<file path="src/rtl/mdu_pkg.sv">
// mdu_pkg: shared encodings, FSM state type and arithmetic helpers for the
// HI/LO multiply/divide unit.
package mdu_pkg;

  // multiply / divide control codes from the main decoder
  localparam logic [1:0] MD_SIGNED   = 2'b11;
  localparam logic [1:0] MD_UNSIGNED = 2'b10;

  // HI_sel / LO_sel source select
  localparam logic [1:0] SEL_RS   = 2'b00;
  localparam logic [1:0] SEL_MUL  = 2'b01;
  localparam logic [1:0] SEL_DIV  = 2'b10;
  localparam logic [1:0] SEL_HOLD = 2'b11;

  // MultoRF read-back codes
  localparam logic [1:0] RF_HI = 2'd2;
  localparam logic [1:0] RF_LO = 2'd3;

  localparam int DIV_ITERS = 32;

  typedef enum logic [1:0] {
    ST_IDLE = 2'd0,
    ST_MUL  = 2'd1,
    ST_DIV  = 2'd2,
    ST_FIX  = 2'd3
  } mdu_state_e;

  // Magnitude of x when treated as signed; 0x80000000 maps to itself,
  // which is the correct unsigned magnitude.
  function automatic logic [31:0] mag(input logic [31:0] x, input logic sgn);
    return (sgn && x[31]) ? (~x + 32'd1) : x;
  endfunction

  // Full 64-bit product; sign-extending both operands to 64 bits makes the
  // truncated 64x64 product correct for both signed and unsigned inputs.
  function automatic logic [63:0] mul64(input logic [31:0] a, input logic [31:0] b,
                                        input logic sgn);
    logic [63:0] ax;
    logic [63:0] bx;
    ax = {{32{sgn & a[31]}}, a};
    bx = {{32{sgn & b[31]}}, b};
    return ax * bx;
  endfunction

endpackage

</file>
<file path="src/rtl/mdu_divider.sv">
// mdu_divider: iterative unsigned 32-bit radix-2 restoring divider.
//   clk, rst_n : clock, async active-low reset
//   start      : load a/b; the first quotient bit is resolved on this edge
//   a, b       : dividend, divisor (unsigned magnitudes)
//   quo, rem   : quotient and remainder, valid from the cycle done is high
//   done       : one-cycle pulse, DIV_ITERS-1 cycles after the start cycle
module mdu_divider
  import mdu_pkg::*;
(
  input  logic        clk,
  input  logic        rst_n,
  input  logic        start,
  input  logic [31:0] a,
  input  logic [31:0] b,
  output logic [31:0] quo,
  output logic [31:0] rem,
  output logic        done
);

  localparam int CW = $clog2(DIV_ITERS);

  logic [31:0]   rem_q;
  logic [31:0]   quo_q;
  logic [31:0]   div_q;
  logic [CW-1:0] cnt_q;

  // One restoring step: shift the next dividend bit into the partial
  // remainder, subtract the divisor, keep the difference if no borrow.
  function automatic logic [63:0] div_step(input logic [31:0] r, input logic [31:0] q,
                                           input logic [31:0] d);
    logic [32:0] sh;
    logic [32:0] diff;
    sh   = {r, q[31]};
    diff = sh - {1'b0, d};
    if (!diff[32]) return {diff[31:0], q[30:0], 1'b1};
    else           return {sh[31:0], q[30:0], 1'b0};
  endfunction

  always_ff @(posedge clk or negedge rst_n) begin
    if (!rst_n) begin
      rem_q <= '0;
      quo_q <= '0;
      div_q <= '0;
      cnt_q <= '0;
      done  <= 1'b0;
    end else begin
      done <= 1'b0;
      if (start) begin
        {rem_q, quo_q} <= div_step(32'd0, a, b);
        div_q          <= b;
        cnt_q          <= CW'(DIV_ITERS - 1);
      end else if (cnt_q != '0) begin
        {rem_q, quo_q} <= div_step(rem_q, quo_q, div_q);
        cnt_q          <= cnt_q - 1'b1;
        done           <= (cnt_q == CW'(1));
      end
    end
  end

  assign quo = quo_q;
  assign rem = rem_q;

endmodule

</file>
<file path="src/rtl/mdu_hilo.sv">
// mdu_hilo: multi-cycle multiply/divide unit owning the HI/LO registers.
//   clk, rst_n        : clock, async active-low reset
//   valid, kill       : live execute-stage instruction, flush
//   multiply, divide  : mult/div request codes (1x request, x1 signed)
//   HI_sel, LO_sel    : HI/LO source (rs, mul, div, hold)
//   MultoRF           : mfhi/mflo read-back, only used for stall decode
//   rs_data, rt_data  : operands
//   hi, lo            : HI/LO registers
//   busy, stall, done : op in flight, hazard stall request, result-written pulse
//
// state | meaning
// IDLE  | no op in flight; accepts mult/div/mthi/mtlo
// MUL   | product latency down-count
// DIV   | divider iterating on operand magnitudes
// FIX   | apply signs / divide-by-zero result, write HI/LO
module mdu_hilo
  import mdu_pkg::*;
#(
  parameter int MUL_LAT = 2,
  parameter int XLEN    = 32  // fixed at 32 for this ISA
) (
  input  logic            clk,
  input  logic            rst_n,
  input  logic            valid,
  input  logic            kill,
  input  logic [1:0]      multiply,
  input  logic [1:0]      divide,
  input  logic [1:0]      HI_sel,
  input  logic [1:0]      LO_sel,
  input  logic [1:0]      MultoRF,
  input  logic [XLEN-1:0] rs_data,
  input  logic [XLEN-1:0] rt_data,
  output logic [XLEN-1:0] hi,
  output logic [XLEN-1:0] lo,
  output logic            busy,
  output logic            stall,
  output logic            done
);

  // MUL is entered with MUL_LAT-2 so the write lands MUL_LAT edges after
  // accept; MUL_LAT=1 writes on the accept edge and never enters MUL.
  localparam logic [1:0] MUL_CNT_INIT = (MUL_LAT > 1) ? 2'(MUL_LAT - 2) : 2'd0;

  mdu_state_e  state_q, state_d;
  logic [31:0] op_a, op_b;
  logic        op_signed;
  logic [1:0]  cnt_q;

  logic        accept, req_mul, req_div, mul_sgn, div_sgn;
  logic [63:0] prod_live, prod_held;
  logic [31:0] div_quo, div_rem;
  logic        div_done;
  logic [31:0] quo_fix, rem_fix;

  assign accept  = valid & ~busy & ~kill;
  assign req_mul = (multiply == MD_SIGNED || multiply == MD_UNSIGNED) &&
                   (HI_sel == SEL_MUL) && (LO_sel == SEL_MUL);
  assign mul_sgn = (multiply == MD_SIGNED);
  assign req_div = (divide == MD_SIGNED || divide == MD_UNSIGNED) &&
                   (HI_sel == SEL_DIV) && (LO_sel == SEL_DIV);
  assign div_sgn = (divide == MD_SIGNED);

  assign prod_live = mul64(rs_data, rt_data, mul_sgn);
  assign prod_held = mul64(op_a, op_b, op_signed);

  mdu_divider u_div (
    .clk   (clk),
    .rst_n (rst_n),
    .start (accept & req_div),
    .a     (mag(rs_data, div_sgn)),
    .b     (mag(rt_data, div_sgn)),
    .quo   (div_quo),
    .rem   (div_rem),
    .done  (div_done)
  );

  // Quotient is negative iff operand signs differ, remainder follows the
  // dividend. Divide-by-zero overrides with all-ones / raw dividend.
  always_comb begin
    quo_fix = (op_signed && (op_a[31] ^ op_b[31])) ? (~div_quo + 32'd1) : div_quo;
    rem_fix = (op_signed && op_a[31]) ? (~div_rem + 32'd1) : div_rem;
    if (op_b == 32'd0) begin
      quo_fix = 32'hFFFF_FFFF;
      rem_fix = op_a;
    end
  end

  always_ff @(posedge clk or negedge rst_n) begin
    if (!rst_n) state_q <= ST_IDLE;
    else        state_q <= state_d;
  end

  always_comb begin
    state_d = state_q;
    case (state_q)
      ST_IDLE: begin
        if (accept && req_mul && (MUL_LAT > 1)) state_d = ST_MUL;
        else if (accept && req_div)             state_d = ST_DIV;
      end
      ST_MUL:  if (kill || cnt_q == 2'd0) state_d = ST_IDLE;
      ST_DIV: begin
        if (kill)          state_d = ST_IDLE;
        else if (div_done) state_d = ST_FIX;
      end
      ST_FIX:  state_d = ST_IDLE;
      default: state_d = ST_IDLE;
    endcase
  end

  always_comb begin
    busy  = (state_q != ST_IDLE);
    stall = valid & busy &
            (multiply[1] | divide[1] | (HI_sel == SEL_RS) | (LO_sel == SEL_RS) |
             (MultoRF == RF_HI) | (MultoRF == RF_LO));
  end

  always_ff @(posedge clk or negedge rst_n) begin
    if (!rst_n) begin
      hi        <= '0;
      lo        <= '0;
      op_a      <= '0;
      op_b      <= '0;
      op_signed <= 1'b0;
      cnt_q     <= '0;
      done      <= 1'b0;
    end else begin
      done <= 1'b0;
      case (state_q)
        ST_IDLE: begin
          if (accept) begin
            if (req_mul) begin
              op_a      <= rs_data;
              op_b      <= rt_data;
              op_signed <= mul_sgn;
              cnt_q     <= MUL_CNT_INIT;
              if (MUL_LAT == 1) begin
                {hi, lo} <= prod_live;
                done     <= 1'b1;
              end
            end else if (req_div) begin
              op_a      <= rs_data;
              op_b      <= rt_data;
              op_signed <= div_sgn;
            end else begin
              if (HI_sel == SEL_RS) hi <= rs_data;
              if (LO_sel == SEL_RS) lo <= rs_data;
            end
          end
        end
        ST_MUL: begin
          if (!kill) begin
            if (cnt_q == 2'd0) begin
              {hi, lo} <= prod_held;
              done     <= 1'b1;
            end else begin
              cnt_q <= cnt_q - 2'd1;
            end
          end
        end
        ST_FIX: begin
          if (!kill) begin
            hi   <= rem_fix;
            lo   <= quo_fix;
            done <= 1'b1;
          end
        end
        default: ;
      endcase
    end
  end

endmodule

</file>
<file path="config.mk">
export PLATFORM = ihp-sg13g2
export DESIGN_NAME = mdu_hilo
export DESIGN_NICKNAME = d
export VERILOG_FILES = /design/src/rtl/mdu_pkg.sv /design/src/rtl/mdu_divider.sv /design/src/rtl/mdu_hilo.sv
export SDC_FILE = /design/constraint.sdc
export NUM_CORES = 2
export LEC_CHECK = 0
export ABC_AREA = 1
export BUFFER_PORTS_ARGS = -buffer_cell sg13g2_buf_1
export CAP_MARGIN = 20
export CORE_MARGIN = 22
export CORE_UTILIZATION = 65
export DETAILED_ROUTE_END_ITERATION = 8
export PLACE_DENSITY = 0.87
export SLEW_MARGIN = 15
export SYNTH_ARGS = -nofsm -noshare
export SYNTH_HDL_FRONTEND = slang
export SYNTH_SLANG_ARGS = --single-unit
</file>
<file path="constraint.sdc">
create_clock -name clk -period 16.2 [get_ports clk]
set_input_delay 3.24 -clock clk [delete_from_list [all_inputs] [get_ports clk]]
set_output_delay 3.24 -clock clk [all_outputs]
set_load 0.01 [all_outputs]
</file>
==> results <==
- The clock passes through at most 3 buffers.
- After clock tree synthesis, the repair step resized 0 gates.
- The number of max-fanout violations in the final report was 0.
- For this design, the CTS-stage hold fixing added 0 buffers.
- The number of DRC markers after the initial detailed-route iteration is 5402.
- The initial utilization of the core area, before any placement, comes to 0.653.
- The category of the most critical setup path is primary input to flop.
- The leading cell type in the layout, fill and taps excluded is sg13g2_nand2_1.
- The total global routing overflow is 0.
- The number of vias in the routed layout is between 60000 and 70000.
- The half-perimeter wire length after detailed placement is 219000 um.
- The core region is 161000 um2.
- In this run the count of I/O pins placed on the die edge is 145.
- The total nets after synthesis is approximately 10000.
- The number of global-route vias before repair is 57600.
- In this run, CTS created clock tree buffers numbering 39.
- The transition time at the pin with the least slew margin is 680 ps.
- The height of the chip is about 450 um.
- After clock tree synthesis, the clock-pin slew on the worst setup and hold paths is 30 ps.
- The post-detailed-route count of antenna-violating nets is 0.
- Registers take 11600 um2.
- The total count of hold-check failures in the final report is 0.
- Of the synthesized area, sequential elements account for 0.110.
- After technology mapping, the gate count stands at 9837.
- The clock tree from TritonCTS is built.
- The wire length per cell after detailed routing is 25.7 um.
- The delay contributed by the slowest stage of the critical path is 250 ps.
- In this run the worst setup path begins at rs_data[0].
- Data on the critical path arrives at its endpoint at roughly 8000 ps.
- The cell that appears most often on the critical path is sg13g2_nor2_1.
- The number of max-slew violations in the final report is 0.
- At the worst endpoint, the required time is 16330 ps.
- By area the synthesized netlist is led by sg13g2_xor2_1 18%, sg13g2_xnor2_1 12%, sg13g2_nand2_1 12%.
- Dividing the detail-routed via count by the number of cells gives 6.37.
- The summed instance area of the synthesized netlist is 105000 um2.
- The path class of the tightest hold or removal check is flop to flop.
- The multi-input combinational cells in the finished layout cover a total of 81900 um2.
- The number of buffer cells added on primary ports is 143.
- The biggest area consumer among synthesized cells is sg13g2_xor2_1.
- The max capacitance violation total is 0.
- The sum of negative setup slack is 0 ps.
- The total setup violations reported at the end of the flow is 0.
- In this run the tightest slew margin relative to its limit is 0.729.
- The area enclosed by the die boundary is 199000 um2.
- The top fanout value on the critical path is 7.
- The top cell types in the final layout, fill and taps aside, are 1715 x sg13g2_nand2_1, 1278 x sg13g2_xor2_1, 1022 x sg13g2_inv_1.
- For this run, the number of Yosys warnings is 1.
- The fraction of final layout cells sized beyond drive strength 1 is 0.0249.
- The number of H-tree branching levels is 3.
- The initial antenna violation count was 0.
- The slowest cell on the critical path is sg13g2_nor4_1.
- At the end of routability-driven placement, the weighted congestion stood at 0.555.
- The flow ran to the end, and the final reports show no timing, DRC or antenna violations.
- CTS saw about 240 sinks.
- For this run, design rule violations remaining after detail routing come to 0.
- The nature of the critical path startpoint is a primary input.
- The number of buffer and inverter stages on the critical path is 9.
- The area growth from synthesis to final layout is 0.925%.
- The first global-routing pass estimated 387000 um of wire.
- The die is 446 um wide.
- The post-CTS setup buffer count is 0.
- The insertion delay to the later sink of the worst-skew pair is 270 ps.
- The timing-limited maximum frequency is 125 MHz.
- The number of placement rows is 106.
- Setup repair after global routing left no endpoint under its margin.
- The maximum number of pins on one net before global-route repair is 9.
- In the finished design, the share of the clock period the worst path needs comes to 0.492.
- The clock period minus final worst setup slack is 7980 ps.
- In this run, distinct cell masters in the synthesized netlist total 36.
- The final setup skew is 15.3 ps.
- For this block, the routed nets add up to 256000 um of wire.
- Of the post-synthesis cell area, the dominant cell type holds 0.177.
- The cell sitting at the root of the clock tree is a sg13g2_buf_16.
- The first TritonRoute pass finished after 5 iterations.
- The worst hold path startpoint is u_div.cnt_q[1]$_DFFE_PN0P_.
- The count of state elements after synthesis is roughly 240.
- The number of tap cells inserted is 0.
- The number of inserted filler cells in the final layout is 8653.
- The number of diodes added for antenna fixing is 0.
- In this run the mean area of a mapped cell was ~11 um2.
- The net count of the finished layout is 10000.
- The category of cells accounting for the largest share of critical-path delay is simple AND/OR/NAND/NOR gates.
- The element type at the critical path end is a flop.
- The launch instance of the worst register-to-register path is op_b[31]$_DFFE_PN0P_.
- For this run, the total global-route usage over all layers was measured as 0.161.
[worst reg2reg max path, delay by kind of cell (launching register included)]
| family | cells | stage delay (ps) |
|---|---|---|
| AND/OR/NAND/NOR | 33 | 2770 |
| XOR/XNOR | 15 | 2650 |
| buffers and inverters | 6 | 1140 |
| flip-flops | 1 | 340 |
| AO/OA/AOI/OAI | 1 | 100 |
[flip-flops by register name, summed over array words and instances, names as in the netlist, 2 cells and up]
name	count
cnt_q	2
hi	32
lo	32
op_a	32
op_b	32
state_q	2
u_div.cnt_q	5
u_div.div_q	32
u_div.quo	32
u_div.rem	32
[metal layers]
metal / GRT usage / part of all wire / wire length, um / vias to the layer above
Metal1: - / - / - / 31100
Metal2: 0.399 / 0.46 / 118000 / 28000
Metal3: 0.229 / 0.39 / 98900 / 4140
Metal4: 0.0342 / 0.14 / 36500 / 140
Metal5: 0.00282 / 0.0079 / 2030 / -
[layout make-up]
cell class,instances,area share
inverter,1034,0.0534
clock inverter,1,0.000103
timing repair buffer,673,0.0461
clock buffer,41,0.0176
multi-input combinational,7967,0.774
sequential,236,0.109
[synth_stat cells]
master	count
sg13g2_a22oi_1	179
sg13g2_nand2b_2	10
sg13g2_nor2b_2	2
sg13g2_nand2_1	1715
sg13g2_or2_1	23
sg13g2_nor2b_1	182
sg13g2_nor2_1	807
sg13g2_nor4_1	8
sg13g2_nor3_2	1
sg13g2_a221oi_1	66
sg13g2_inv_1	1022
sg13g2_o21ai_1	560
sg13g2_buf_8	33
sg13g2_xnor2_1	884
sg13g2_nand4_1	37
sg13g2_and3_1	1
sg13g2_buf_2	76
sg13g2_a21oi_2	6
sg13g2_and2_1	356
sg13g2_buf_16	15
sg13g2_buf_1	451
sg13g2_nand2b_1	287
sg13g2_buf_4	24
sg13g2_xor2_1	1278
sg13g2_nor3_1	43
sg13g2_mux2_1	4
sg13g2_dfrbpq_1	236
sg13g2_nand3b_1	45
sg13g2_nor2_2	7
sg13g2_inv_4	2
sg13g2_nand2_2	168
sg13g2_a21o_1	294
sg13g2_dlygate4sd2_1	1
sg13g2_a21oi_1	737
sg13g2_inv_2	10
sg13g2_nand3_1	267
[per-stage QoR]
stage | std cells | cell area, um2 | utilization | hold WS [ps] | setup WS [ps]
floorplan | 9837 | 105000 | - | 254 | 9290
global placement | 9910 | 104000 | 0.647 | 262 | 8450
detailed placement | 9910 | 104000 | 0.647 | 269 | 8300
CTS | 9952 | 106000 | 0.659 | 278 | 8480
global route | 9952 | 106000 | 0.659 | 296 | 7840
finish | 9952 | 106000 | 0.659 | 281 | 8220
[logic make-up (layout without fill, tap and decap cells)]
kind of cell | Yosys count | count (layout) | synth area share
buffers and inverters | 1634 | 1749 | 0.109
AO/OA/AOI/OAI | 1842 | 1842 | 0.176
AND/OR/NAND/NOR | 3959 | 3959 | 0.305
flip-flops | 236 | 236 | 0.110
multiplexers | 4 | 4 | 0.000692
XOR/XNOR | 2162 | 2162 | 0.299
[worst paths after layout]
| check | end | slack [ps] | cells after the start |
|---|---|---|---|
| min in group asynchronous | u_div.div_q[31]$_DFFE_PN0P_ | 3240 | 1 |
| hold reg to reg | u_div.done$_DFF_PN0_ | 280 | 1 |
| hold / removal | u_div.done$_DFF_PN0_ | 280 | 1 |
| setup reg to reg | hi[28]$_DFFE_PN0P_ | 9040 | 55 |
| max in group asynchronous | lo[29]$_DFFE_PN0P_ | 11490 | 7 |
| setup / recovery | u_div.rem[0]$_DFFE_PN0P_ | 8220 | 39 |
Power is left out: the tool's default activity adds up to more than one toggle a clock period on the data nets, which glitch-free logic cannot reach.
